$ cat src/rtl/ifu_fetch_if.sv
// Instruction-memory req/ack port between the fetch unit (master) and imem (slave).
// imem_addr is stable while imem_req is high; imem_rdata is valid with imem_ack.
interface ifu_fetch_if;
  logic        imem_req;
  logic [31:0] imem_addr;
  logic        imem_ack;
  logic [31:0] imem_rdata;

  modport master (output imem_req, imem_addr, input imem_ack, imem_rdata);
  modport slave  (input imem_req, imem_addr, output imem_ack, imem_rdata);
endinterface

$ cat src/rtl/ifu_fetch.sv
// MIPS fetch unit: owns the PC, one fetch/cycle at zero-wait, stall parks an acked word in a hold buffer.
// IF/ID updates on the edge after ack; optional AdEL trap on bad fetch addresses under IFU_ADEL_EXC_EN.
module ifu_fetch #(
  parameter logic [31:0] RESET_PC = 32'h0000_3000,
  parameter int unsigned PC_STEP  = 4
) (
  input  logic         clk,
  input  logic         reset_n,
  input  logic         redirect,
  input  logic [31:0]  redirect_pc,
  input  logic         stall,
  ifu_fetch_if.master  imem,
  output logic         id_valid,
  output logic [31:0]  id_instr,
  output logic [31:0]  id_pc,
`ifdef IFU_ADEL_EXC_EN
  output logic [4:0]   id_exc,
`endif
  output logic [31:0]  id_pc8
);

  typedef enum logic [1:0] {S_BOOT, S_FETCH, S_HOLD} state_e;

  localparam logic [31:0] STEP = 32'(PC_STEP);

  state_e      state_q, state_d;
  logic [31:0] pc_q, pc_d;
  logic        pend_valid_q, pend_valid_d;
  logic [31:0] pend_pc_q, pend_pc_d;
  logic        buf_valid_q, buf_valid_d;
  logic [31:0] buf_instr_q, buf_instr_d;
  logic [31:0] buf_pc_q, buf_pc_d;
  logic        id_valid_q, id_valid_d;
  logic [31:0] id_instr_q, id_instr_d;
  logic [31:0] id_pc_q, id_pc_d;
  logic [31:0] id_pc8_q, id_pc8_d;
  logic        addr_bad;
  logic        fetch_done;
  logic [31:0] fetch_instr;

`ifdef IFU_ADEL_EXC_EN
  logic [4:0]  buf_exc_q, buf_exc_d;
  logic [4:0]  id_exc_q, id_exc_d;
  // Misaligned or outside the instruction window: never reaches imem, completes as AdEL.
  assign addr_bad = (pc_q[1:0] != 2'b00) || (pc_q < 32'h0000_3000) || (pc_q > 32'h0000_6FFF);
  assign id_exc   = id_exc_q;
`else
  assign addr_bad = 1'b0;
`endif

  assign imem.imem_addr = pc_q;
  assign imem.imem_req  = (state_q == S_FETCH) && !addr_bad;
  assign fetch_done     = (state_q == S_FETCH) && (addr_bad || imem.imem_ack);
  assign fetch_instr    = addr_bad ? 32'h0000_0000 : imem.imem_rdata;

  assign id_valid = id_valid_q;
  assign id_instr = id_instr_q;
  assign id_pc    = id_pc_q;
  assign id_pc8   = id_pc8_q;

  always_comb begin
    state_d      = state_q;
    pc_d         = pc_q;
    pend_valid_d = pend_valid_q;
    pend_pc_d    = pend_pc_q;
    buf_valid_d  = buf_valid_q;
    buf_instr_d  = buf_instr_q;
    buf_pc_d     = buf_pc_q;
    id_valid_d   = id_valid_q;
    id_instr_d   = id_instr_q;
    id_pc_d      = id_pc_q;
    id_pc8_d     = id_pc8_q;
`ifdef IFU_ADEL_EXC_EN
    buf_exc_d    = buf_exc_q;
    id_exc_d     = id_exc_q;
`endif

    case (state_q)
      S_BOOT: state_d = S_FETCH;
      S_FETCH: begin
        if (fetch_done) begin
          // Delay slot: the finishing fetch always issues; a redirect only steers the next address.
          if (redirect)          pc_d = redirect_pc;
          else if (pend_valid_q) pc_d = pend_pc_q;
          else                   pc_d = pc_q + STEP;
          pend_valid_d = 1'b0;
          if (stall) begin
            buf_valid_d = 1'b1;
            buf_instr_d = fetch_instr;
            buf_pc_d    = pc_q;
`ifdef IFU_ADEL_EXC_EN
            buf_exc_d   = addr_bad ? 5'd4 : 5'd0;
`endif
            state_d     = S_HOLD;
          end else begin
            id_valid_d = 1'b1;
            id_instr_d = fetch_instr;
            id_pc_d    = pc_q;
            id_pc8_d   = pc_q + 32'd8;
`ifdef IFU_ADEL_EXC_EN
            id_exc_d   = addr_bad ? 5'd4 : 5'd0;
`endif
          end
        end else if (!stall) begin
          id_valid_d = 1'b0;
        end
      end
      S_HOLD: begin
        if (!stall && buf_valid_q) begin
          id_valid_d  = 1'b1;
          id_instr_d  = buf_instr_q;
          id_pc_d     = buf_pc_q;
          id_pc8_d    = buf_pc_q + 32'd8;
`ifdef IFU_ADEL_EXC_EN
          id_exc_d    = buf_exc_q;
`endif
          buf_valid_d = 1'b0;
          state_d     = S_FETCH;
        end
      end
      default: state_d = S_BOOT;
    endcase

    if (redirect && !fetch_done) begin
      pend_valid_d = 1'b1;
      pend_pc_d    = redirect_pc;
    end
  end

  always_ff @(posedge clk or negedge reset_n) begin
    if (!reset_n) begin
      state_q      <= S_BOOT;
      pc_q         <= RESET_PC;
      pend_valid_q <= 1'b0;
      pend_pc_q    <= RESET_PC;
      buf_valid_q  <= 1'b0;
      buf_instr_q  <= 32'h0000_0000;
      buf_pc_q     <= RESET_PC;
      id_valid_q   <= 1'b0;
      id_instr_q   <= 32'h0000_0000;
      id_pc_q      <= RESET_PC;
      id_pc8_q     <= RESET_PC + 32'd8;
`ifdef IFU_ADEL_EXC_EN
      buf_exc_q    <= 5'd0;
      id_exc_q     <= 5'd0;
`endif
    end else begin
      state_q      <= state_d;
      pc_q         <= pc_d;
      pend_valid_q <= pend_valid_d;
      pend_pc_q    <= pend_pc_d;
      buf_valid_q  <= buf_valid_d;
      buf_instr_q  <= buf_instr_d;
      buf_pc_q     <= buf_pc_d;
      id_valid_q   <= id_valid_d;
      id_instr_q   <= id_instr_d;
      id_pc_q      <= id_pc_d;
      id_pc8_q     <= id_pc8_d;
`ifdef IFU_ADEL_EXC_EN
      buf_exc_q    <= buf_exc_d;
      id_exc_q     <= id_exc_d;
`endif
    end
  end

endmodule

$ cat src/flat_wrapper.sv
// flat-port wrapper written by rule: the top's interface ports become plain ports
module ifu_fetch_flat 
#(
  parameter logic [31:0] RESET_PC = 32'h0000_3000,
  parameter int unsigned PC_STEP  = 4
)
  (clk, reset_n, redirect, redirect_pc, stall, id_valid, id_instr, id_pc, id_pc8, imem_imem_req, imem_imem_addr, imem_imem_ack, imem_imem_rdata);
  ifu_fetch_if imem_i ();
  input  logic clk;
  input  logic reset_n;
  input  logic redirect;
  input  logic [31:0] redirect_pc;
  input  logic stall;
  output logic id_valid;
  output logic [31:0] id_instr;
  output logic [31:0] id_pc;
  output logic [31:0] id_pc8;
  output wire logic [$bits(imem_i.imem_req)-1:0] imem_imem_req;
  output wire logic [$bits(imem_i.imem_addr)-1:0] imem_imem_addr;
  input wire logic [$bits(imem_i.imem_ack)-1:0] imem_imem_ack;
  input wire logic [$bits(imem_i.imem_rdata)-1:0] imem_imem_rdata;
  assign imem_imem_req = imem_i.imem_req;
  assign imem_imem_addr = imem_i.imem_addr;
  assign imem_i.imem_ack = imem_imem_ack;
  assign imem_i.imem_rdata = imem_imem_rdata;
  ifu_fetch #(.RESET_PC(RESET_PC), .PC_STEP(PC_STEP)) u_core (.clk(clk), .reset_n(reset_n), .redirect(redirect), .redirect_pc(redirect_pc), .stall(stall), .imem(imem_i), .id_valid(id_valid), .id_instr(id_instr), .id_pc(id_pc), .id_pc8(id_pc8));
endmodule
$ cat config.mk
export PLATFORM = ihp-sg13g2
export DESIGN_NAME = ifu_fetch_flat
export DESIGN_NICKNAME = d
export VERILOG_FILES = /design/src/rtl/ifu_fetch_if.sv /design/src/rtl/ifu_fetch.sv /design/src/flat_wrapper.sv
export SDC_FILE = /design/constraint.sdc
export NUM_CORES = 1
export LEC_CHECK = 0
export ABC_CLOCK_PERIOD_IN_PS = 2000
export BUFFER_PORTS_ARGS = -buffer_cell sg13g2_buf_2
export CELL_PAD_IN_SITES_DETAIL_PLACEMENT = 1
export CELL_PAD_IN_SITES_GLOBAL_PLACEMENT = 1
export CORE_UTILIZATION = 47
export DETAILED_ROUTE_END_ITERATION = 10
export GPL_ROUTABILITY_DRIVEN = 1
export PLACE_DENSITY_LB_ADDON = 0.1
export SETUP_SLACK_MARGIN = 0.5
export SYNTH_ARGS = -nofsm -noshare
export SYNTH_HDL_FRONTEND = slang
export SYNTH_SLANG_ARGS = --single-unit
$ cat constraint.sdc
create_clock -name clk -period 2 [get_ports clk]
set_clock_uncertainty 0.05 [all_clocks]
set_input_delay 0.1 -clock clk [delete_from_list [all_inputs] [get_ports clk]]
set_output_delay 0.1 -clock clk [all_outputs]
set_load 0.005 [all_outputs]
==> results of run 1 <==
## power groups by stage
stage	logic [mW]	registers, mW	clock network [mW]
after detailed placement	4.48	9.84	0
after floorplan	2.68	9.49	0
after global placement	4.40	9.78	0
after CTS	4.67	9.80	4.14
final	4.73	9.82	4.12
after global routing	5.22	10.0	4.31
## worst max-delay path: cells and delay by family (launching register included)
kind / cells / cell delay [ns]
flops: 1 / 0.20
simple gates: 3 / 0.41
mux: 1 / 0.18
compound gates: 1 / 0.07
xor+xnor: 1 / 0.14
buf+inv: 3 / 0.33
## per-layer routing
metal / share of wire (%) / global-route usage [%] / routed length (um)
Metal3: 46 / 17.36 / 22040
Metal5: 0 / 0 / 0
Metal2: 53 / 25.39 / 25560
Metal4: 1.1 / 0 / 540
## cells by family (layout without fill, tap and decap cells)
family,after synthesis,after routing,synth area share [%]
multiplexers,210,210,18.69
AND/OR/NAND/NOR,249,249,11.17
XOR/XNOR,20,20,1.424
buffers and inverters,122,538,4.761
AO/OA/AOI/OAI,198,198,9.652
flip-flops,226,226,54.31
## flip-flops by register name, summed over array words and instances, names as in the netlist
signal                 flops
u_core.id_instr           32
u_core.pend_valid_q        1
u_core.id_valid            1
u_core.state_q             2
u_core.id_pc8             32
u_core.buf_valid_q         1
u_core.imem.imem_addr     32
u_core.id_pc              29
u_core.buf_pc_q           32
u_core.buf_instr_q        32
u_core.pend_pc_q          32
## worst min-delay path by stage
stage	start	to	slack (ns)	cells after the start
2_1_floorplan	redirect_pc[13]	u_core.pend_pc_q[13]$_DFFE_PN1P_	0.13	1
3_3_place_gp	redirect_pc[12]	u_core.pend_pc_q[12]$_DFFE_PN1P_	0.20	2
3_5_place_dp	redirect_pc[13]	u_core.pend_pc_q[13]$_DFFE_PN1P_	0.21	2
4_1_cts	imem_imem_ack	u_core.state_q[0]$_DFFE_PN0P_	0.008	3
5_1_grt	imem_imem_ack	u_core.state_q[0]$_DFFE_PN0P_	0.02	3
6_report	imem_imem_ack	u_core.state_q[0]$_DFFE_PN0P_	0.03	3
## repair_timing
action	CTS	global route
gates cloned	0	0
endpoints found under the hold margin	71	0
hold buffers	64	0
setup buffers	26	21
pin swaps	17	33
setup endpoints to repair	122	144
resized for setup	43	48
## placed cells by master, fill, tap and decap left out, types with 3 or more instances in the layout
cell type / n
a21o_1: 17
nor4_2: 8
nand2_1: 72
nand2b_1: 7
or4_1: 3
buf_2: 236
mux2_1: 203
nor2_2: 4
and3_1: 4
xor2_1: 4
buf_1: 147
nand4_1: 16
nand3_1: 23
a21oi_1: 49
buf_16: 33
nor2_1: 35
nor3_1: 9
nor3_2: 7
nand2_2: 4
xnor2_1: 16
nand3b_1: 5
and2_1: 33
dfrbpq_1: 216
mux2_2: 7
and2_2: 4
buf_4: 10
a22oi_1: 23
a221oi_1: 12
a21oi_2: 4
inv_1: 27
dfrbpq_2: 10
dlygate4sd3_1: 64
o21ai_1: 92
and4_1: 4
buf_8: 21
## layout make-up
cell class | count | area [um2] | area share (%)
Timing Repair Buffer | 469 | 4681 | 17.94
Multi-Input combinational cell | 677 | 8468 | 32.45
Clock buffer | 42 | 1709 | 6.550
Sequential cell | 226 | 11090 | 42.50
Inverter | 27 | 147.0 | 0.5632
==> impl_metrics.json, run 1 <==
{
  "first_global_vias": 9798,
  "syn_avg_cell_area_um2": 19.89,
  "crit_slowest_cell": "dfrbpq_2",
  "switchingPower_mw": 4.589,
  "crit_chain": "nand2b_1 > buf_4 > mux2_2 > nand4_1 > buf_4 > buf_8 > nor4_2 > xnor2_1 > o21ai_1",
  "vias": 9018,
  "clock_latency_ns": 0.29,
  "rrSetupSlack_ns": 0.49,
  "drv_fanout": 0,
  "power.share.switching_pct": 24.58,
  "rsz0062_at_grt": "yes",
  "cp.required_ns": 2.12,
  "ys.flop_type": "dfrbpq_1",
  "clkSinkCount": 226,
  "fin_ws_ns": 0.4903,
  "cp-start-kind": "flip-flop",
  "synthTopCellsByArea": "dfrbpq_1 54%, mux2_1 19%, o21ai_1 4.1%, nand2_1 2.7%, a21oi_1 2.4%",
  "ys_types": 33,
  "h-tree-depth": 3,
  "grt_max_degree": 9,
  "cp_max_fo": 8,
  "placed_cells": 1288,
  "numPortBuffers": 198,
  "stdcell_area_um2": 26090,
  "drv_slew": 0,
  "coreArea_um2": 42420,
  "p_per_area_nw_per_um2": 715.6,
  "rr_startpoint": "u_core.state_q[0]$_DFFE_PN0P_",
  "clkTransAtPathRegs_ns": 0.03,
  "cts-root-buf": "buf_8",
  "die-width_um": 243.3,
  "pwr-share-seq_pct": 52.6,
  "cp_common_cell": "buf_4",
  "run_status": "finished clean",
  "drt_iter0_drc": 338,
  "final_cells": 1441,
  "cpPeakStageDelay_ns": 0.20,
  "cap_viol_max_count": 0,
  "synth_nets": 1094,
  "synth_most_common_cell": "dfrbpq_1",
  "start_util_pct": 48.06,
  "ys_seq_area_share_pct": 54.31,
  "numCtsBuffers": 38,
  "die_area_um2": 59180,
  "timing.hold.ws_ns": 0.03020,
  "fill_cells": 2504,
  "crit_end": "u_core.id_pc8[26]$_DFFE_PN0P_",
  "syn_area_um2": 20390,
  "wl_um": 48150,
  "ant_nets": 0,
  "tightest_slew_ns": 0.3516,
  "final_util_pct": 61.51,
  "finalCritPeriodShare_pct": 75.48,
  "drive_gt1_share_pct": 24.57,
  "pwr-share-clk_pct": 22.1,
  "critical_path.startpoint": "u_core.state_q[0]$_DFFE_PN0P_",
  "area.growth.synth_to_final_pct": 27.99,
  "drt-pass1-iter-count": 4,
  "diodes": 0,
  "path_class": "flip-flop to flip-flop",
  "holdCritPathClass": "input pin to flip-flop",
  "reg2reg_depth": 9,
  "row_count": 54,
  "synth_largest_area_cell": "dfrbpq_1",
  "slew_headroom_pct": 85.98,
  "gr-usage-all-layers_pct": 10.50,
  "cp-end-kind": "flip-flop",
  "die_y_um": 243.3,
  "vias_per_cell": 6.258,
  "period_minus_slack_ns": 1.510,
  "dp_hpwl_um": 35490,
  "finalSetupViolations": 0,
  "synth_common_cells": "226 x dfrbpq_1, 210 x mux2_1, 92 x o21ai_1",
  "share_comb_of_total_power_pct": 25.4,
  "p_int_mw": 14.08,
  "ys_ff_latch": 226,
  "antenna_found_initial": 0,
  "leakagePower_nw": 1105,
  "nWellTaps": 0,
  "globalplace.congestion": 0.4899,
  "grt_overflow": 0,
  "syn_inst": 1025,
  "cts_tree": "built",
  "wl_per_cell_um": 33.41,
  "hold_violations": 0,
  "ir_worst_vdd_v": 0.01401,
  "grt_pass1_wl_um": 72080,
  "cp.arrival_ns": 1.63,
  "ys_warn_count": 1,
  "r2r_end": "u_core.id_pc8[26]$_DFFE_PN0P_",
  "fmax_ghz": 0.6624,
  "final_net_count": 1508,
  "dp_slack_ns": 0.2029,
  "clk_path_buf_depth": 3,
  "drc": 0,
  "ioPinCount": 199,
  "power_mw": 18.67,
  "dpl_cell_area_um2": 22630,
  "synth_top_area_share_pct": 54.31,
  "setup_tns_ns": 0
}
Note: power is estimated with default switching activity, not from simulation.
==> inputs of run 2 (changes only) <==
--- a/config.mk
+++ b/config.mk
@@ -5,11 +5,11 @@
 export SDC_FILE = /design/constraint.sdc
 export NUM_CORES = 1
 export LEC_CHECK = 0
-export ABC_CLOCK_PERIOD_IN_PS = 2000
+export ABC_CLOCK_PERIOD_IN_PS = 1200
 export BUFFER_PORTS_ARGS = -buffer_cell sg13g2_buf_2
 export CELL_PAD_IN_SITES_DETAIL_PLACEMENT = 1
 export CELL_PAD_IN_SITES_GLOBAL_PLACEMENT = 1
-export CORE_UTILIZATION = 47
+export CORE_UTILIZATION = 42
 export DETAILED_ROUTE_END_ITERATION = 10
 export GPL_ROUTABILITY_DRIVEN = 1
 export PLACE_DENSITY_LB_ADDON = 0.1
==> constraint.sdc (replaced) <==
create_clock -name clk -period 1.2 [get_ports clk]
set_clock_uncertainty 0.05 [all_clocks]
set_input_delay 0.06 -clock clk [delete_from_list [all_inputs] [get_ports clk]]
set_output_delay 0.06 -clock clk [all_outputs]
set_load 0.005 [all_outputs]
==> run 2 against run 1 <==
The run now ends with negative setup slack unresolved. First-iteration DRC count up 38%. Register-to-register slack worse by 0.86 ns. Worst hold slack better by 0.012 ns. Fmax down 3.9%. Non-clock buffer count up 181. Final cell count up 13%. Die area up 10%. Sequential share of layout area down 5.4 points. Critical path type unchanged. Critical endpoint is now u_core.id_pc8[21]$_DFFE_PN0P_.
==> impl_metrics.json, run 2 (same netlist as run 1, synthesis figures left out) <==
{
  "leakagePower_nw": 1237,
  "run_status": "finished, violations left",
  "die_y_um": 255.3,
  "nWellTaps": 0,
  "layout_common_cells": "260 x buf_2, 219 x dfrbpq_1, 207 x mux2_1",
  "gr-usage-all-layers_pct": 10.27,
  "crit_slowest_cell": "dfrbpq_2",
  "holdCritPathClass": "input pin to asynchronous set/reset pin",
  "rr_startpoint": "u_core.state_q[1]$_DFFE_PN0P_",
  "dp_slack_ns": -0.3427,
  "row_count": 57,
  "start_util_pct": 43.04,
  "area.growth.synth_to_final_pct": 46.66,
  "globalplace.congestion": 0.5004,
  "clkSinkCount": 226,
  "clk_path_buf_depth": 3,
  "cp-start-kind": "flip-flop",
  "fmax_ghz": 0.6367,
  "layout_commonest_cell": "buf_2",
  "final_cells": 1622,
  "die-width_um": 255.3,
  "ir_worst_vdd_v": 0.01926,
  "wl_um": 52330,
  "cpPeakStageDelay_ns": 0.19,
  "diodes": 0,
  "rsz0062_at_grt": "yes",
  "finalSetupViolations": 226,
  "cp.required_ns": 1.31,
  "finalCritPeriodShare_pct": 130.9,
  "dp_hpwl_um": 38630,
  "cts_tree": "built",
  "cp_common_cell": "buf_1",
  "reg2reg_depth": 10,
  "slew_headroom_pct": 87.77,
  "grt_util_metal4_pct": 0.01328,
  "stdcell_area_um2": 29900,
  "tightest_slew_ns": 0.3065,
  "p_per_area_nw_per_um2": 1130,
  "vias": 9761,
  "drv_fanout": 0,
  "critical_path.startpoint": "u_core.state_q[1]$_DFFE_PN0P_",
  "cp_max_fo": 7,
  "numPortBuffers": 198,
  "grt_overflow": 0,
  "crit_chain": "buf_2 > nand2b_1 > buf_1 > mux2_1 > nand4_1 > buf_4 > buf_1 > nor3_2 > xnor2_1 > o21ai_1",
  "drt_iter0_drc": 468,
  "grt-busiest-layer": "Metal2",
  "first_global_vias": 10650,
  "metal3_usage_pct": 16.34,
  "vias_per_cell": 6.018,
  "ioPinCount": 199,
  "cap_viol_max_count": 0,
  "h-tree-depth": 3,
  "fill_cells": 2769,
  "rrSetupSlack_ns": -0.37,
  "drv_slew": 0,
  "clock_latency_ns": 0.29,
  "cts-root-buf": "buf_8",
  "drive_gt1_share_pct": 30.27,
  "clkTransAtPathRegs_ns": 0.03,
  "period_minus_slack_ns": 1.571,
  "dpl_cell_area_um2": 24630,
  "grt_pass1_wl_um": 78130,
  "ant_nets": 0,
  "wl_per_cell_um": 32.26,
  "cp-end-kind": "flip-flop",
  "antenna_found_initial": 0,
  "drt-pass1-iter-count": 4,
  "drc": 0,
  "violations": "negative setup slack",
  "numCtsBuffers": 38,
  "final_util_pct": 63.13,
  "hold_violations": 0,
  "grt_max_degree": 9,
  "regArea_um2": 11080,
  "die_area_um2": 65190,
  "cp.arrival_ns": 1.68,
  "placed_cells": 1449,
  "coreArea_um2": 47370,
  "r2r_end": "u_core.id_pc8[21]$_DFFE_PN0P_",
  "multi_input_area_um2": 8582,
  "final_net_count": 1689,
  "path_class": "flip-flop to flip-flop",
  "fin_ws_ns": -0.3705,
  "metal2_usage_pct": 25.67
}
## run 2: cell count changes in the layout (fill, tap and decap cells not counted), sizes merged
| cell | delta |
|---|---|
| dlygate4sd3 | +4 |
| buf | +177 |
## run 2: worst max-delay path by stage
| stage | slack [ns] | depth (start not counted) | end |
|---|---|---|---|
| global route | -0.46 | 10 | u_core.id_pc8[21]$_DFFE_PN0P_ |
| CTS | -0.31 | 9 | u_core.id_pc8[29]$_DFFE_PN0P_ |
| finish | -0.37 | 10 | u_core.id_pc8[21]$_DFFE_PN0P_ |
| global placement | -0.32 | 9 | u_core.id_pc8[29]$_DFFE_PN0P_ |
| floorplan | -0.29 | 10 | u_core.id_pc8[27]$_DFFE_PN0P_ |
| detailed placement | -0.34 | 9 | u_core.id_pc8[31]$_DFFE_PN0P_ |
## run 2: cell type report
class / instances / area share, %
flip-flops and latches: 226 / 37.07
repair buffers: 650 / 28.02
multi-input cells: 677 / 28.70
inverters: 27 / 0.4915
clock buffers: 42 / 5.716
## run 2: stage by stage
stage               setup TNS [ns]  hold WS (ns)  total power [mW]
floorplan                   -13.76       0.09127             20.55
global placement            -33.97        0.1612             24.80
detailed placement          -39.36        0.1650             25.07
CTS                         -36.59      0.002722             33.09
global route                -70.45       0.01268             35.34
finish                      -51.91       0.04172             33.78
## run 2: where the power goes
| part | total (mW) | internal [mW] | switching [mW] |
|---|---|---|---|
| combinational | 10.8 | 6.13 | 4.71 |
| clock | 6.90 | 4.54 | 2.36 |
| sequential | 16.1 | 14.8 | 1.29 |
## run 2: per-layer routing
layer	share of wire, %	wire length, um
Metal2	54	28430
Metal3	44	23060
Metal4	1.6	837
Metal5	0	0
## run 2: repair_timing
action	CTS	global route
pin swaps	40	28
endpoints found under the hold margin	112	0
setup buffers	43	20
endpoints found under the setup margin	328	356
resized for setup	146	80
hold buffers	68	0
## run 2: worst max-delay path: cells and delay by family (launching register included)
family | cells | cell delay (ns)
and+or+nand+nor | 3 | 0.43
buffers and inverters | 4 | 0.39
DFF | 1 | 0.19
muxes | 1 | 0.16
xor gates and xnor gates | 1 | 0.13
AOI/OAI and AO/OA | 1 | 0.09
==> inputs of run 3 (changes only) <==
--- a/config.mk
+++ b/config.mk
@@ -13,6 +13,7 @@
 export DETAILED_ROUTE_END_ITERATION = 10
 export GPL_ROUTABILITY_DRIVEN = 1
 export PLACE_DENSITY_LB_ADDON = 0.1
+export RECOVER_POWER = 100
 export SETUP_SLACK_MARGIN = 0.5
 export SYNTH_ARGS = -nofsm -noshare
 export SYNTH_HDL_FRONTEND = slang
==> run 3 against run 2 <==
The flow still finishes with violations (negative setup slack). Fmax grew 0.33%. Setup slack improved by 0.0052 ns. Die area stayed put. Global-route usage did not move. First-iteration DRC count fell by 2.6%. Core utilization shrank 0.72 points. Count of clock-buffer cells in the layout is the same. Worst hold slack improved by 0.0076 ns. Final cell count unchanged. Sequential share of layout area is 0.41 points higher. Critical path depth down 1. Flip-flop and latch count unchanged. Critical path type unchanged. Highest routed layer unchanged.
==> impl_metrics.json, run 3 (same netlist as run 1, synthesis figures left out) <==
{
  "run_status": "finished, violations left",
  "violations": "negative setup slack",
  "reg2reg_depth": 9,
  "dp_hpwl_um": 38630,
  "drv_fanout": 0,
  "wl_per_cell_um": 32.21,
  "nWellTaps": 0,
  "globalplace.congestion": 0.5004,
  "start_util_pct": 43.04,
  "drt-pass1-iter-count": 4,
  "drt_iter0_drc": 456,
  "period_minus_slack_ns": 1.565,
  "finalCritPeriodShare_pct": 130.4,
  "hold_violations": 0,
  "rsz0062_at_grt": "yes",
  "cp-end-kind": "flip-flop",
  "clk_path_buf_depth": 3,
  "die-width_um": 255.3,
  "diodes": 0,
  "clock_latency_ns": 0.30,
  "area.growth.synth_to_final_pct": 44.98,
  "fin_ws_ns": -0.3653,
  "drc": 0,
  "hold_depth": 4,
  "slew_headroom_pct": 87.71,
  "die_area_um2": 65190,
  "cp-start-kind": "flip-flop",
  "numCtsBuffers": 38,
  "numPortBuffers": 198,
  "final_net_count": 1689,
  "cts_tree": "built",
  "min_to": "u_core.id_valid$_DFFE_PN0P_",
  "r2r_end": "u_core.id_pc8[27]$_DFFE_PN0P_",
  "rr_startpoint": "u_core.state_q[1]$_DFFE_PN0P_",
  "h-tree-depth": 3,
  "clkSinkCount": 226,
  "vias_per_cell": 6.008,
  "tightest_slew_ns": 0.3082,
  "dp_slack_ns": -0.3427,
  "cp.arrival_ns": 1.70,
  "hold_start": "stall",
  "first_global_vias": 10650,
  "layout_commonest_cell": "buf_1",
  "holdCritPathClass": "input pin to flip-flop",
  "die_y_um": 255.3,
  "grt_overflow": 0,
  "cap_viol_max_count": 0,
  "cts-root-buf": "buf_8",
  "grt_max_degree": 9,
  "wl_um": 52240,
  "cp_max_fo": 8,
  "clkTransAtPathRegs_ns": 0.03,
  "p_per_area_nw_per_um2": 1127,
  "cp.required_ns": 1.33,
  "drive_gt1_share_pct": 21.33,
  "ir_worst_vdd_v": 0.02529,
  "fmax_ghz": 0.6388,
  "layout_common_cells": "345 x buf_1, 223 x dfrbpq_1, 207 x mux2_1",
  "rrSetupSlack_ns": -0.37,
  "power_mw": 33.32,
  "drv_slew": 0,
  "leakagePower_nw": 1235,
  "antenna_found_initial": 0,
  "final_util_pct": 62.40,
  "ioPinCount": 199,
  "vias": 9745,
  "path_class": "flip-flop to flip-flop",
  "row_count": 57,
  "coreArea_um2": 47370,
  "finalSetupViolations": 226,
  "gr-usage-all-layers_pct": 10.27,
  "ant_nets": 0,
  "grt_pass1_wl_um": 78130
}
run 3: cell count changes in the layout (fill, tap and decap cells not counted):
cell	delta
buf_1	+141
buf_2	-133
buf_4	-4
buf_8	-4
dfrbpq_1	+4
dfrbpq_2	-4
run 3: repair_timing:
item / in CTS / in global routing
resized for setup: 146 / 80
hold buffers: 68 / 0
endpoints found under the setup margin: 328 / 356
pin swaps: 40 / 28
setup buffers: 43 / 20
hold endpoints to repair: 112 / 0
run 3: routing by layer:
layer	vias up	track usage (%)	wire, um
Metal1	5015	-	-
Metal5	-	0	0
Metal3	102	16.34	23020
Metal2	4628	25.67	28610
Metal4	0	0.01328	614
run 3: layout make-up:
type / instances / area [um2]
fillers: 2852 / 17810
clock buffers: 42 / 1709
repair buffers: 650 / 8043
inverters: 27 / 147.0
flip-flops and latches: 226 / 11080
multi-input cells: 677 / 8582
run 3: power by group:
| group | switching, mW | internal [mW] |
|---|---|---|
| clock | 2.35 | 4.54 |
| sequential | 1.25 | 14.8 |
| combinational | 4.69 | 5.74 |
| total | 8.29 | 25.0 |
run 3: worst max-delay path: stages, from the launching register on:
cell and delay (ns):
dfrbpq_2 0.19, nor2b_2 0.17, buf_1 0.12, buf_8 0.09, mux2_1 0.11, nand3_1 0.15, buf_1 0.11, nor4_2 0.15
mux2_1 0.20, a21o_1 0.10
run 3: metrics by stage:
stage | cell area, um2 | hold slack, ns | instances | setup TNS, ns
floorplan | 20810 | 0.09127 | 1025 | -13.76
global placement | 24630 | 0.1612 | 1449 | -33.97
detailed placement | 24630 | 0.1650 | 1449 | -39.36
CTS | 29070 | 0.002722 | 1602 | -36.59
global route | 29560 | 0.02580 | 1622 | -70.71
finish | 29560 | 0.04933 | 1622 | -52.63
run 3: how the worst max path moves through the flow:
stage                                       start                             to  depth (start not counted)
detailed placement  u_core.state_q[1]$_DFFE_PN0P_  u_core.id_pc8[31]$_DFFE_PN0P_                          9
CTS                 u_core.state_q[1]$_DFFE_PN0P_  u_core.id_pc8[29]$_DFFE_PN0P_                          9
global placement    u_core.state_q[1]$_DFFE_PN0P_  u_core.id_pc8[29]$_DFFE_PN0P_                          9
floorplan           u_core.state_q[1]$_DFFE_PN0P_  u_core.id_pc8[27]$_DFFE_PN0P_                         10
global route        u_core.state_q[1]$_DFFE_PN0P_  u_core.id_pc8[21]$_DFFE_PN0P_                         10
finish              u_core.state_q[1]$_DFFE_PN0P_  u_core.id_pc8[27]$_DFFE_PN0P_                          9
